<file path="src/rtl/vga_line_fetch.sv">
// Line prefetcher: on a request from the VGA driver, burst-reads one display line
// from SDRAM and writes it into ping-pong line buffer A or B.
module vga_line_fetch #(
  parameter int                BURST_LEN = 128,
  parameter int                ADDR_W    = 26,
  parameter logic [ADDR_W-1:0] BASE_ADDR = '0
) (
  input  logic              sys_clk,
  input  logic              sys_rst,
  input  logic              vga_mode,
  input  logic              read_line_req,
  input  logic              read_line_A_B,
  input  logic [15:0]       read_line_addr,
  output logic              mem_rd_req,
  output logic [ADDR_W-1:0] mem_rd_addr,
  output logic [7:0]        mem_rd_len,
  input  logic              mem_rd_ack,
  input  logic              mem_rd_valid,
  input  logic [15:0]       mem_rd_data,
  output logic              buf_wr_en,
  output logic              buf_wr_sel,
  output logic [9:0]        buf_wr_addr,
  output logic [15:0]       buf_wr_data,
  output logic              busy,
  output logic              line_done,
  output logic [7:0]        overrun_cnt
);

  localparam int NB640  = 640 / BURST_LEN;
  localparam int NB1024 = 1024 / BURST_LEN;

  typedef enum logic [1:0] {S_IDLE, S_REQ, S_DATA, S_DONE} state_t;

  state_t r_state, w_nstate;

  logic              r_s1, r_s2, r_s3, r_start;
  logic              r_sel, r_mode;
  logic [15:0]       r_line;
  logic [10:0]       r_bidx;
  logic [7:0]        r_beat;
  logic [9:0]        r_wr_idx;
  logic              r_p_vld, r_p_sel, r_p_mode;
  logic [15:0]       r_p_line;
  logic              r_abort;
  logic              r_mem_rd_req;
  logic [ADDR_W-1:0] r_mem_rd_addr;
  logic              r_buf_wr_en, r_buf_wr_sel;
  logic [9:0]        r_buf_wr_addr;
  logic [15:0]       r_buf_wr_data;
  logic              r_line_done;
  logic [7:0]        r_ovr;

  logic              w_start, w_ovr, w_ld, w_binc, w_beat_wr;
  logic              w_last_beat, w_last_burst;
  logic              w_src_sel, w_src_mode;
  logic [15:0]       w_src_line, w_line_nx;
  logic [10:0]       w_bidx_nx;
  logic [ADDR_W:0]   w_sum;

  assign w_start      = r_s2 & ~r_s3;
  assign w_ovr        = r_start & (r_state != S_IDLE);
  assign w_beat_wr    = (r_state == S_DATA) & mem_rd_valid;
  assign w_last_beat  = (r_beat == 8'(BURST_LEN - 1));
  assign w_last_burst = (r_bidx == (r_mode ? 11'(NB1024 - 1) : 11'(NB640 - 1)));

  // A request arriving in the same cycle as DONE is newer than any pending one.
  assign w_src_sel  = r_start ? read_line_A_B  : r_p_sel;
  assign w_src_mode = r_start ? vga_mode       : r_p_mode;
  assign w_src_line = r_start ? read_line_addr : r_p_line;

  always_comb begin
    w_nstate = r_state;
    w_ld     = 1'b0;
    w_binc   = 1'b0;
    case (r_state)
      S_IDLE: if (r_start) begin
        w_ld     = 1'b1;
        w_nstate = S_REQ;
      end
      S_REQ:  if (mem_rd_ack) w_nstate = S_DATA;
      S_DATA: if (mem_rd_valid && w_last_beat) begin
        if (w_last_burst || r_abort) w_nstate = S_DONE;
        else begin
          w_binc   = 1'b1;
          w_nstate = S_REQ;
        end
      end
      S_DONE: begin
        if (r_p_vld || r_start) begin
          w_ld     = 1'b1;
          w_nstate = S_REQ;
        end else w_nstate = S_IDLE;
      end
      default: w_nstate = S_IDLE;
    endcase
  end

  // Address of the burst about to be requested, from the post-edge line/burst index.
  assign w_line_nx = w_ld ? w_src_line : r_line;
  assign w_bidx_nx = w_ld ? 11'd0 : (w_binc ? r_bidx + 11'd1 : r_bidx);
  assign w_sum = (ADDR_W+1)'(BASE_ADDR)
               + (ADDR_W+1)'({w_line_nx, 10'd0})
               + (ADDR_W+1)'(32'(w_bidx_nx) * BURST_LEN);

  always_ff @(posedge sys_clk) begin
    if (sys_rst) begin
      r_s1          <= 1'b0;
      r_s2          <= 1'b0;
      r_s3          <= 1'b0;
      r_start       <= 1'b0;
      r_state       <= S_IDLE;
      r_sel         <= 1'b0;
      r_mode        <= 1'b0;
      r_line        <= '0;
      r_bidx        <= '0;
      r_beat        <= '0;
      r_wr_idx      <= '0;
      r_p_vld       <= 1'b0;
      r_p_sel       <= 1'b0;
      r_p_mode      <= 1'b0;
      r_p_line      <= '0;
      r_abort       <= 1'b0;
      r_mem_rd_req  <= 1'b0;
      r_mem_rd_addr <= '0;
      r_buf_wr_en   <= 1'b0;
      r_buf_wr_sel  <= 1'b0;
      r_buf_wr_addr <= '0;
      r_buf_wr_data <= '0;
      r_line_done   <= 1'b0;
      r_ovr         <= '0;
    end else begin
      r_s1    <= read_line_req;
      r_s2    <= r_s1;
      r_s3    <= r_s2;
      r_start <= w_start;
      r_state <= w_nstate;
      r_bidx  <= w_bidx_nx;

      if (w_ld) begin
        r_sel  <= w_src_sel;
        r_mode <= w_src_mode;
        r_line <= w_src_line;
      end

      if (r_state == S_REQ && mem_rd_ack) r_beat <= '0;
      else if (w_beat_wr)                 r_beat <= r_beat + 8'd1;

      if (w_ld) r_wr_idx <= '0;
      else if (w_beat_wr && !(w_last_beat && w_last_burst)) r_wr_idx <= r_wr_idx + 10'd1;

      if (w_ld) r_p_vld <= 1'b0;
      else if (w_ovr) begin
        r_p_vld  <= 1'b1;
        r_p_sel  <= read_line_A_B;
        r_p_mode <= vga_mode;
        r_p_line <= read_line_addr;
      end

      if (w_ld)       r_abort <= 1'b0;
      else if (w_ovr) r_abort <= 1'b1;

      if (w_ovr && r_ovr != 8'hFF) r_ovr <= r_ovr + 8'd1;

      r_mem_rd_req <= (w_nstate == S_REQ);
      if (w_nstate == S_REQ) r_mem_rd_addr <= w_sum[ADDR_W-1:0];

      r_buf_wr_en <= w_beat_wr;
      if (w_beat_wr) begin
        r_buf_wr_sel  <= r_sel;
        r_buf_wr_addr <= r_wr_idx;
        r_buf_wr_data <= mem_rd_data;
      end

      r_line_done <= (r_state == S_DONE) && !r_abort;
    end
  end

  assign mem_rd_req  = r_mem_rd_req;
  assign mem_rd_addr = r_mem_rd_addr;
  assign mem_rd_len  = 8'(BURST_LEN);
  assign buf_wr_en   = r_buf_wr_en;
  assign buf_wr_sel  = r_buf_wr_sel;
  assign buf_wr_addr = r_buf_wr_addr;
  assign buf_wr_data = r_buf_wr_data;
  assign busy        = (r_state != S_IDLE);
  assign line_done   = r_line_done;
  assign overrun_cnt = r_ovr;

endmodule

</file>
<file path="config.mk">
export PLATFORM = ihp-sg13g2
export DESIGN_NAME = vga_line_fetch
export DESIGN_NICKNAME = d
export VERILOG_FILES = /design/src/rtl/vga_line_fetch.sv
export SDC_FILE = /design/constraint.sdc
export NUM_CORES = 1
export LEC_CHECK = 0
export BUFFER_PORTS_ARGS = -buffer_cell sg13g2_buf_2
export CORE_MARGIN = 18
export CORE_UTILIZATION = 24
export DETAILED_ROUTE_END_ITERATION = 7
export SYNTH_ARGS = -nofsm -noshare
export SYNTH_HDL_FRONTEND = slang
export SYNTH_SLANG_ARGS = --single-unit
</file>
<file path="constraint.sdc">
create_clock -name sys_clk -period 2.15 [get_ports sys_clk]
set_clock_uncertainty 0.2 [all_clocks]
set_input_delay 0.215 -clock sys_clk [delete_from_list [all_inputs] [get_ports sys_clk]]
set_output_delay 0.215 -clock sys_clk [all_outputs]
set_load 0.005 [all_outputs]
</file>
Word level (Yosys, flattened, before mapping)
Index checks and enable logic that the tools add are counted.

storage, ports and cells
  flip-flop bits (word level) = 136
  bits in latches = 0
  RAM bits = 0
  ROM bits = 0
  input port bits = 39
  output and inout port bits = 73
  word-level logic and storage cells = 74
  memories = 0

operators by class
  add/subtract/negate cells = 5
  $mul = 0
  div/mod/pow operators = 0
  order comparisons = 0
  eq/ne operators = 7
  shifts and indexed selects = 0
  muxes and demuxes = 19
  bitwise gates (word level) = 5
  reductions and logical operators = 15

operators with widths
  cell                   number
  $mux 16                2
  $add 26x18->26         1
  $mux 11                2
  $add 8x1->8 const B    2
  $add 11x1->11 const B  1
  $eq 11x3->1            1
  $add 10x1->10 const B  1
  $mux 2                 5
  $eq 8x7->1 const B     1
  $mux 1                 8
  $ne 8x8->1 const B     1
  $pmux 2 s4             1
  $logic_and 1x1->1      6
  $eq 2x1->1 const B     2
  $eq 2x2->1 const B     2
  $reduce_or 2->1        2
  $and 1x1->1            3
  $logic_not 1->1        2
  $logic_not 2->1        1
  $logic_or 1x1->1       2
  $not 1->1              2
  $pmux 1 s2             1
  $reduce_and 2->1       1
  $reduce_bool 2->1      1

Longest topological paths before layout
Gate-level depths: netlist of run 1.

  depth in word-level cells = 9
  gate-level depth with buffers = 14
  depth with buffers taken out = 11

Worst setup path after synthesis of run 1
No wires, ideal clock.

  path kind = reg-to-reg
  start = register r_bidx[3]
  end = register r_mem_rd_addr[25] (netlist: mem_rd_addr[25])
  library setup time = 128 ps
  data arrival time = 1792 ps
  data required time = 1822 ps
  slack = 29 ps
  stages on the path, launching flop included = 14
  path buffers = 2
  clock period less this slack = 2121 ps
  cell sequence = dfrbpq_1 buf_8 nand3_1 nor4_1 nand3_1 mux2_1 buf_1 and2_1 a221oi_1 o21ai_1 a21oi_2 nor4_1 xnor2_1 a21oi_1

between the ends
  word-level cells in the longest chain between the ends = 8
  elaborated cells on any way between the ends = 13
  classes of those cells = add/sub: 2; eq/ne: 2; mux: 8; reduce/logical: 1

ends and longest elaborated chain
  what                      line  text
  start: declaration        39    logic [10:0] r_bidx;
  start signal: assignment  137   r_bidx <= w_bidx_nx;
  $eq 11x3->1               64    assign w_last_burst = (r_bidx == (r_mode ? 11'(NB1024 - 1) : 11'(NB640 - 1)));
  $logic_or 1x1->1          82    if (w_last_burst || r_abort) w_nstate = S_DONE;
  $mux 1                    82
  $mux 1                    81    S_DATA: if (mem_rd_valid && w_last_beat) begin
  $mux 1                    75    case (r_state)
  $mux 11 (2 in series)     100   assign w_bidx_nx = w_ld ? 11'd0 : (w_binc ? r_bidx + 11'd1 : r_bidx);
  $add 26x18->26            103   + (ADDR_W+1)'(32'(w_bidx_nx) * BURST_LEN);
  end signal: assignment    165   if (w_nstate == S_REQ) r_mem_rd_addr <= w_sum[ADDR_W-1:0];
  end: declaration          46    logic [ADDR_W-1:0] r_mem_rd_addr;

Several ways; a longest one is shown, not always the timed one.
A chain may end at the register's enable or synchronous reset.

Worst setup path in the final report of run 1
  start = register r_beat[6]
  end = register r_mem_rd_addr[17] (netlist: mem_rd_addr[17])

between the ends
  word-level cells in the longest chain between the ends = 7
  elaborated cells on any way between the ends = 10
  classes of those cells = add/sub: 1; eq/ne: 2; mux: 6; reduce/logical: 1

ends and longest elaborated chain
  what                      line  text
  start: declaration        40    logic [7:0] r_beat;
  start signal: assignment  146   else if (w_beat_wr) r_beat <= r_beat + 8'd1;
  $eq 8x7->1 (*)            63    assign w_last_beat = (r_beat == 8'(BURST_LEN - 1));
  $logic_and 1x1->1 (*)     81
  $mux 1                    81
  $mux 1                    75
  $mux 11 (2 in series)     100
  $add 26x18->26            103

Mark *: on every way between the ends. The rest lies on a longest branch, timed or not.

==> impl_metrics.py, run 1 <==
metrics = {
    "placed_design": {
        "place_hpwl_um": 20600,
        "routabilityCongestion": 0.470,
        "dpl.cell_count": 1106,
        "portBuffers": 96,
    },
    "cts": {
        "cts_buffers": 49,
        "htreeDepth": 5,
        "clk_latency_ns": 0.37,
        "cts-root-buf": "buf_8",
        "cts_tree": "built",
        "clk_path_buf_depth": 3,
        "cts.sinks": 129,
        "clk_pin_slew_ns": 0.02,
    },
    "detailed_routing": {
        "first_iter_violations": 265,
        "routedWlPerCell_um": 22.2,
        "totalWireLength_um": 27200,
        "drt_first_pass_iters": 4,
        "route.metal3.wl_um": 11100,
        "wl_metal4_um": 581,
        "vias": 6386,
        "wirelength_metal2_um": 15400,
        "routed.top_layer": "Metal5",
        "postRouteAntennaNets": 0,
        "drc": 0,
        "vias_per_cell": 5.23,
    },
    "timing": {
        "timing_hold_violations_final": 0,
        "finalSetupTns_ns": -0.227,
        "slew_headroom_pct": 90.3,
        "worst_pin_slew_ns": 0.243,
        "setup_viol": 10,
        "fin_crit_ns": 2.19,
        "fin_ws_ns": -0.0392,
        "slew_violations": 0,
        "fmax_mhz": 457,
        "drv_fanout": 1,
        "period_share_pct": 102,
        "rsz0062_at_grt": "true",
    },
    "synth": {
        "syn_inst": 801,
        "ys_ff_latch": 129,
        "yosys.area.top_type": "dfrbpq_1",
        "synth_flop_cell": "dfrbpq_1",
        "ys_seq_area_share_pct": 50.3,
        "yosys_warnings": 1,
        "syn-cell-area_um2": 12600,
        "ys_types": 37,
        "avgSynthCellArea_um2": 15.7,
        "synth_area_leaders": "dfrbpq_1 50%, nand2_1 8.5%, a21oi_1 6.4%, nor2_1 4.2%, xnor2_1 3.1%",
        "synth_top_area_share_pct": 50.3,
    },
    "min_path": {
        "hold_end": "r_start",
        "min_from": "r_s3",
        "hold_class": "flop to flop",
        "hold_depth": 1,
    },
    "grt": {
        "antenna_found_initial": 0,
        "grt_max_degree": 17,
        "grt_use_total_pct": 5.15,
        "grt_pass1_vias": 6589,
        "grt.overflow.total": 0,
        "grt_first_pass_wirelength_um": 42400,
    },
    "worst_setup_path": {
        "path_max_fanout": 6,
        "cp-end-kind": "flop",
        "critPathKind": "flop to flop",
        "r2r_start": "r_beat[6]",
        "rr_endpoint": "mem_rd_addr[17]",
        "reg2reg_slack_ns": -0.04,
        "crit_arrival_ns": 2.22,
        "reg2reg_depth": 14,
        "required_ns": 2.18,
        "start_kind": "flop",
    },
    "floorplanning": {
        "fp.dieH_um": 265,
        "row_count": 60,
        "initial_core_util_pct": 24.3,
        "dieArea_um2": 70200,
        "nWellTaps": 0,
        "die_w_um": 265,
        "fp.coreArea_um2": 51800,
        "pin_count": 112,
    },
    "final_layout": {
        "num_antenna_cells": 0,
        "layout.cells.non_filler": 1222,
        "post_route_cells_drive_above_1_share_pct": 16.2,
        "final_nets": 1262,
        "fin_util_pct": 33.8,
        "area_growth_pct": 39.4,
        "seqCellArea_um2": 6320,
        "multi_input_area_um2": 5590,
        "fill_cells": 3386,
    },
    "power": {
        "powerDensity_nw_per_um2": 376,
        "ir_worst_vdd_mv": 10.7,
        "p_leak_nw": 2240,
    },
    "flow_run": {
        "cap_viol_max_count": 0,
    },
    "status": {
        "outcome": "complete, but fails checks",
        "failed_checks": "fanout limit, setup timing",
    },
}
metrics by stage:
step	cell area (um^2)	hold WS [ns]	worst slack (ns)	power (mW)
final	17500	0.0257	-0.0392	6.58
after global routing	17500	0.0414	-0.211	6.79
after CTS	17400	0.0296	-0.0184	6.64
after detailed placement	15000	0.0225	-0.0551	3.45
after global placement	15000	0.0185	-0.0333	3.45
after floorplan	13600	0.0144	0.0292	3.39
worst max-delay path, cell delays in order, from the launching register on:
cell	delay (ns)
dfrbpq_1	0.19
nand4_1	0.17
nor2_2	0.10
buf_8	0.10
buf_1	0.08
and3_1	0.14
nand3b_1	0.14
a221oi_1	0.20
buf_1	0.11
a221oi_1	0.07
buf_2	0.12
o21ai_1	0.14
a21o_1	0.14
nand3_1	0.08
a21oi_1	0.08
repair_timing:
| item | 4_1_cts | 5_1_grt |
|---|---|---|
| resized for setup | 15 | 12 |
| endpoints found under the setup margin | 10 | 17 |
| hold buffers | 44 | 0 |
| pin swaps | 25 | 31 |
| hold endpoints to repair | 50 | 0 |
| setup buffers | 16 | 10 |
cell usage after synthesis, drive strengths merged, types with 6 or more instances:
| cell type | n |
|---|---|
| nand2 | 148 |
| dfrbpq | 129 |
| a21oi | 90 |
| nor2 | 74 |
| buf | 73 |
| o21ai | 40 |
| and2 | 28 |
| xnor2 | 27 |
| nand3 | 26 |
| nor2b | 23 |
| xor2 | 22 |
| inv | 19 |
| nor3 | 19 |
| mux2 | 15 |
| nand4 | 10 |
| nor4 | 9 |
| a221oi | 8 |
| a21o | 7 |
| and3 | 6 |
| nand2b | 6 |
| nand3b | 6 |
flip-flops by register name, summed over array words and instances, names as in the netlist, 2 cells and up:
signal       cells
r_p_line        16
r_wr_idx        10
overrun_cnt      8
r_bidx          11
buf_wr_data     16
mem_rd_addr     19
r_beat           8
r_line          16
buf_wr_addr     10
r_state          2
cells by family after synthesis:
| group | share of synthesized area [%] |
|---|---|
| other | 0.115 |
| AO/OA/AOI/OAI | 11.3 |
| AND/OR/NAND/NOR | 24.3 |
| multiplexers | 2.16 |
| flip-flops | 50.3 |
| XOR/XNOR | 5.66 |
| buffers and inverters | 6.13 |
cell type report:
| type | count | share of cell area, % |
|---|---|---|
| multi-input cells | 578 | 31.9 |
| inverters | 19 | 0.590 |
| clock inverters | 1 | 0.0310 |
| clock buffers | 49 | 8.58 |
| repair buffers | 302 | 16.9 |
| flip-flops and latches | 129 | 36.1 |
| tie cells | 144 | 5.96 |
power breakdown:
part	internal [mW]	switching (mW)	total [mW]
clock	2.20	0.902	3.11
combinational	0.0906	0.106	0.197
sequential	3.27	0.00591	3.28
how the worst max path moves through the flow:
stage	end	cells after the start	slack [ns]	from
after floorplan	mem_rd_addr[25]	13	0.03	r_bidx[3]
after global placement	mem_rd_addr[23]	13	-0.03	r_bidx[3]
after detailed placement	mem_rd_addr[20]	14	-0.06	mem_rd_valid
after CTS	mem_rd_addr[20]	14	-0.02	r_beat[3]
after global routing	mem_rd_addr[17]	14	-0.21	r_beat[5]
final	mem_rd_addr[17]	14	-0.04	r_beat[6]
metal layers:
metal | global-route usage (%) | vias up
Metal1 | - | 3456
Metal2 | 13.3 | 2797
Metal3 | 7.81 | 127
Metal4 | 0 | 6
Metal5 | 0.0347 | -
cell usage in the layout (no fill, tap or decap), types with 40 or more instances in the layout:
cell / count
a21oi_1: 87
dlygate4sd3_1: 44
nor2_1: 67
tiehi: 130
nand2_1: 143
buf_2: 106
buf_8: 42
dfrbpq_1: 127
o21ai_1: 40
buf_1: 139
(Power assumes the default switching activity.)
==> run 2, diff against run 1 <==
--- a/config.mk
+++ b/config.mk
@@ -5,10 +5,11 @@
 export SDC_FILE = /design/constraint.sdc
 export NUM_CORES = 1
 export LEC_CHECK = 0
-export BUFFER_PORTS_ARGS = -buffer_cell sg13g2_buf_2
+export CAP_MARGIN = 20
 export CORE_MARGIN = 18
 export CORE_UTILIZATION = 24
 export DETAILED_ROUTE_END_ITERATION = 7
+export DONT_BUFFER_PORTS = 1
 export SYNTH_ARGS = -nofsm -noshare
 export SYNTH_HDL_FRONTEND = slang
 export SYNTH_SLANG_ARGS = --single-unit
==> run 2 against run 1 <==
  * The flow still finishes with violations (fanout limit, setup timing)
  * Power shrank 0.50%
  * Clock-buffer cell count is the same
  * Fmax shrank 3.5%
  * Worst hold slack lost 0.0017 ns
  * Routed wire length grew 4.2%
  * Via count shrank 0.77%
  * Non-clock buffer count shrank 41
  * Critical path depth is the same
  * Clock power is essentially flat
  * Sequential power is essentially flat
  * Sequential share of layout area grew 0.35 points
==> impl_metrics.py, run 2 (synthesized netlist as in run 1, its figures left out) <==
metrics = {
    "final_layout": {
        "multi_input_area_um2": 5560,
        "seqCellArea_um2": 6320,
        "area_growth_pct": 38.1,
        "num_antenna_cells": 0,
        "layout_common_cells": "149 x buf_1, 147 x nand2_1, 130 x tiehi",
        "largest_reg_flops": 19,
        "post_route_cells_drive_above_1_share_pct": 9.06,
        "mostFrequentLayoutCell": "buf_1",
        "final_nets": 1221,
        "fill_cells": 3405,
    },
    "timing": {
        "drv_fanout": 1,
        "slew_violations": 0,
        "rsz0062_at_grt": "true",
        "whs_ns": 0.0240,
        "setup_viol": 11,
        "fmax_mhz": 441,
        "period_share_pct": 105,
        "worst_pin_slew_ns": 0.317,
        "finalSetupTns_ns": -1.01,
        "slew_headroom_pct": 87.4,
        "fin_ws_ns": -0.118,
        "timing_hold_violations_final": 0,
        "fin_crit_ns": 2.27,
    },
    "cts": {
        "cts-root-buf": "buf_8",
        "htreeDepth": 5,
        "cts_buffers": 49,
        "cts_tree": "built",
        "clk_path_buf_depth": 3,
        "clk_pin_slew_ns": 0.03,
        "cts.sinks": 129,
        "clk_latency_ns": 0.37,
    },
    "detailed_routing": {
        "vias_per_cell": 5.37,
        "vias": 6337,
        "postRouteAntennaNets": 0,
        "totalWireLength_um": 28300,
        "drc": 0,
        "drt_first_pass_iters": 5,
        "routedWlPerCell_um": 24.0,
        "first_iter_violations": 332,
    },
    "power": {
        "p_leak_nw": 2250,
        "powerDensity_nw_per_um2": 377,
        "ir_worst_vdd_mv": 10.8,
    },
    "min_path": {
        "hold_class": "primary input to flop",
    },
    "floorplanning": {
        "initial_core_util_pct": 24.3,
        "die_w_um": 265,
        "dieArea_um2": 70200,
        "row_count": 60,
        "fp.coreArea_um2": 51800,
        "pin_count": 112,
        "fp.dieH_um": 265,
        "nWellTaps": 0,
    },
    "worst_setup_path": {
        "required_ns": 2.19,
        "critPathKind": "flop to flop",
        "cp-end-kind": "flop",
        "path_max_fanout": 6,
        "start_kind": "flop",
        "crit_arrival_ns": 2.31,
    },
    "status": {
        "outcome": "complete, but fails checks",
        "failed_checks": "fanout limit, setup timing",
    },
    "placed_design": {
        "routabilityCongestion": 0.470,
        "place_hpwl_um": 20200,
        "portBuffers": 0,
    },
    "grt": {
        "grt_first_pass_wirelength_um": 43100,
        "grt.overflow.total": 0,
        "grt_pass1_vias": 6430,
        "grt_max_degree": 42,
        "grt_use_total_pct": 5.32,
        "antenna_found_initial": 0,
    },
    "flow_run": {
        "cap_viol_max_count": 0,
    },
}
## run 2: area by class of cell
| cell class | instances | share of cell area, % |
|---|---|---|
| Clock buffer | 49 | 8.66 |
| Tie cell | 144 | 6.02 |
| Multi-Input combinational cell | 578 | 32.0 |
| Inverter | 19 | 0.596 |
| Clock inverter | 1 | 0.0313 |
| Sequential cell | 129 | 36.4 |
| Timing Repair Buffer | 261 | 16.3 |
## run 2: worst paths after layout
check / startpoint / to / slack, ns / cells past startpoint
worst max-delay path: r_state[0] / mem_rd_addr[24] / -0.12 / 14
worst min-delay path: read_line_addr[15] / r_line[15] / 0.02 / 3
worst max register to register: r_state[0] / mem_rd_addr[24] / -0.12 / 14
worst min register to register: r_s3 / r_start / 0.03 / 1
## run 2: critical path: stages (launching register included)
cell      delay [ns]
dfrbpq_1        0.17
nand3b_1        0.14
nor2_2          0.14
buf_8           0.11
nand4_1         0.11
buf_1           0.11
o21ai_1         0.14
nand4_1         0.13
a221oi_1        0.24
o21ai_1         0.18
a21oi_2         0.14
buf_1           0.10
nor3_2          0.03
xor2_1          0.11
a21oi_1         0.08
## run 2: per-layer routing
layer   global-route usage (%)  up-vias  routed length, um
Metal1                       -     3392                  -
Metal4                       0        0                632
Metal3                    8.26      120              11800
Metal2                    13.5     2825              15800
Metal5                       0        -                  0
## run 2: power by group
group	switching (mW)	internal (mW)	total, mW
logic	0.0917	0.0752	0.167
registers	0.00744	3.27	3.28
clock network	0.897	2.20	3.10
total	0.996	5.55	6.55
## run 2: through the flow
step	area (um^2)	utilization, %	cells	setup slack [ns]	power (mW)
after global routing	17400	33.5	1181	-0.223	6.76
after detailed placement	14100	27.3	1014	-0.0631	3.40
final	17400	33.5	1181	-0.118	6.55
after global placement	14100	27.3	1014	-0.0333	3.40
after CTS	17200	33.2	1171	-0.0521	6.60
after floorplan	13600	-	943	0.0292	3.39
## run 2: timing repair
action | in CTS | in global routing
endpoints found under the hold margin | 90 | 0
hold buffers | 79 | 0
resized for setup | 10 | 26
pin swaps | 27 | 27
setup buffers | 28 | 9
setup endpoints to repair | 11 | 49
==> run 3, diff against run 2 <==
--- a/config.mk
+++ b/config.mk
@@ -6,10 +6,15 @@
 export NUM_CORES = 1
 export LEC_CHECK = 0
 export CAP_MARGIN = 20
+export CELL_PAD_IN_SITES_DETAIL_PLACEMENT = 0
+export CELL_PAD_IN_SITES_GLOBAL_PLACEMENT = 1
 export CORE_MARGIN = 18
 export CORE_UTILIZATION = 24
+export CTS_BUF_LIST = sg13g2_buf_16
 export DETAILED_ROUTE_END_ITERATION = 7
 export DONT_BUFFER_PORTS = 1
+export GPL_TIMING_DRIVEN = 0
+export PLACE_DENSITY_LB_ADDON = 0.1
 export SYNTH_ARGS = -nofsm -noshare
 export SYNTH_HDL_FRONTEND = slang
 export SYNTH_SLANG_ARGS = --single-unit
==> run 3 against run 2 <==
  * The run still ends with fanout limit, setup timing unresolved
  * Sequential share of layout area down 2.2 points
  * Clock-buffer cell count did not move
  * Sequential power barely moved
  * Clock power up 44%
  * Core utilization is 2.3 points higher
  * Via count shrank 0.54%
  * Cell count rose by 1.4%
  * Critical path depth increased by 2
  * Register-to-register slack worse by 0.07 ns
  * First-iteration DRC count decreased by 37%
  * Global-route usage increased by 1.2 points
  * Setup slack lost 0.069 ns
==> impl_metrics.py, run 3 (synthesized netlist as in run 1, its figures left out) <==
metrics = {
    "cts": {
        "cts_buffers": 49,
        "cts_tree": "built",
        "cts.sinks": 129,
        "clk_path_buf_depth": 3,
        "clk_latency_ns": 0.29,
        "cts-root-buf": "buf_16",
        "clk_pin_slew_ns": 0.02,
        "htreeDepth": 5,
    },
    "worst_setup_path": {
        "crit_family": "simple AND/OR/NAND/NOR gates",
        "crit_slowest_cell": "or4_1",
        "critPathKind": "flop to flop",
        "path_max_fanout": 7,
        "crit_arrival_ns": 2.30,
        "required_ns": 2.12,
        "start_kind": "flop",
        "cp-startpoint": "r_beat[5]",
        "cp-end-kind": "flop",
        "cpPeakStageDelay_ns": 0.22,
        "r2r_start": "r_beat[5]",
        "path_buf_inv": 5,
        "crit_chain": "nand4_1 > buf_1 > nor2_2 > buf_8 > buf_16 > nand4_1 > buf_1 > or4_1 > nand4_1 > a221oi_1 > o21ai_1 > a21oi_2 > buf_1 > nor4_2 > xnor2_1 > a21oi_1",
    },
    "detailed_routing": {
        "vias_per_cell": 5.27,
        "wl_metal4_um": 378,
        "wirelength_metal2_um": 17100,
        "first_iter_violations": 208,
        "vias": 6303,
        "drc": 0,
        "route.metal3.wl_um": 16600,
        "routed.top_layer": "Metal4",
        "drt_first_pass_iters": 4,
        "totalWireLength_um": 34100,
        "postRouteAntennaNets": 0,
        "routedWlPerCell_um": 28.5,
    },
    "floorplanning": {
        "fp.dieH_um": 265,
        "initial_core_util_pct": 24.3,
        "dieArea_um2": 70200,
        "die_w_um": 265,
        "row_count": 60,
        "pin_count": 112,
        "fp.coreArea_um2": 51800,
        "nWellTaps": 0,
    },
    "min_path": {
        "min_from": "r_s3",
        "hold_class": "flop to flop",
    },
    "grt": {
        "grt_max_degree": 17,
        "grt_first_pass_wirelength_um": 50500,
        "grt_use_total_pct": 6.54,
        "grt.overflow.total": 0,
        "antenna_found_initial": 0,
        "grt_pass1_vias": 6806,
    },
    "placed_design": {
        "dpl.cell_count": 983,
        "post_dp_cell_area_um2": 13900,
        "portBuffers": 0,
        "place_hpwl_um": 24800,
        "routabilityCongestion": 0.479,
    },
    "final_layout": {
        "mostFrequentLayoutCell": "buf_1",
        "post_route_cells_drive_above_1_share_pct": 14.5,
        "largest_reg_flops": 19,
        "area_growth_pct": 47.4,
        "design_area_um2": 18500,
        "num_antenna_cells": 0,
        "layout.cells.non_filler": 1197,
        "final_nets": 1237,
        "layout_common_cells": "173 x buf_1, 139 x nand2_1, 130 x tiehi",
    },
    "timing": {
        "worst_pin_slew_ns": 0.307,
        "slew_violations": 0,
        "setup_viol": 13,
        "period_share_pct": 109,
        "finalSetupTns_ns": -1.78,
        "drv_fanout": 1,
        "slew_headroom_pct": 87.8,
        "fin_crit_ns": 2.34,
        "timing_hold_violations_final": 0,
        "rsz0062_at_grt": "true",
        "fin_ws_ns": -0.187,
        "fmax_mhz": 428,
    },
    "status": {
        "outcome": "complete, but fails checks",
        "failed_checks": "fanout limit, setup timing",
    },
    "power": {
        "ir_worst_vdd_mv": 7.15,
        "powerDensity_nw_per_um2": 429,
        "p_leak_nw": 2200,
    },
    "flow_run": {
        "cap_viol_max_count": 0,
    },
}
## run 3: changes by cell type in the layout (fill, tap and decap cells not counted), sizes merged
cell	delta
buf	+57
dlygate4sd3	-41
## run 3: where the power goes
part / internal [mW] / total, mW / switching [mW]
Combinational: 0.0987 / 0.216 / 0.117
Clock: 3.30 / 4.45 / 1.16
Sequential: 3.28 / 3.29 / 0.00784
## run 3: area by class of cell
| cell class | count | area [um^2] |
|---|---|---|
| fillers | 3386 | 33300 |
| flip-flops and latches | 129 | 6340 |
| multi-input cells | 578 | 5670 |
| repair buffers | 211 | 2370 |
| clock buffers | 49 | 2220 |
| tie cells | 144 | 1050 |
| plain buffers | 66 | 773 |
| inverters | 19 | 103 |
| clock inverters | 1 | 5.44 |
## run 3: final timing paths
check / cells after the start / to / slack, ns
worst max register to register: 16 / mem_rd_addr[25] / -0.19
worst min register to register: 1 / r_start / 0.04
worst max-delay path: 16 / mem_rd_addr[25] / -0.19
worst min-delay path: 1 / r_start / 0.04
## run 3: timing repair
action                                  4_1_cts  5_1_grt
hold buffers                                 38        0
pin swaps                                    70       36
resized for setup                           123       31
hold endpoints to repair                     40        0
endpoints found under the setup margin       65       42
setup buffers                               142       27
## run 3: metal layers
metal,vias to the layer above,global-route usage (%)
Metal1,3415,-
Metal4,0,0.0923
Metal2,2829,14.9
Metal5,-,0
Metal3,59,11.5
## run 3: per-stage QoR
step	hold slack, ns	util (%)	worst slack, ns	power (mW)
final	0.0370	35.8	-0.187	7.96
after global routing	0.0446	35.8	-0.374	8.19
after CTS	0.0262	35.4	-0.148	8.02
after detailed placement	0.0284	26.8	-1.06	3.45
after global placement	0.0293	26.3	-0.449	3.43
after floorplan	0.0144	-	0.0292	3.39
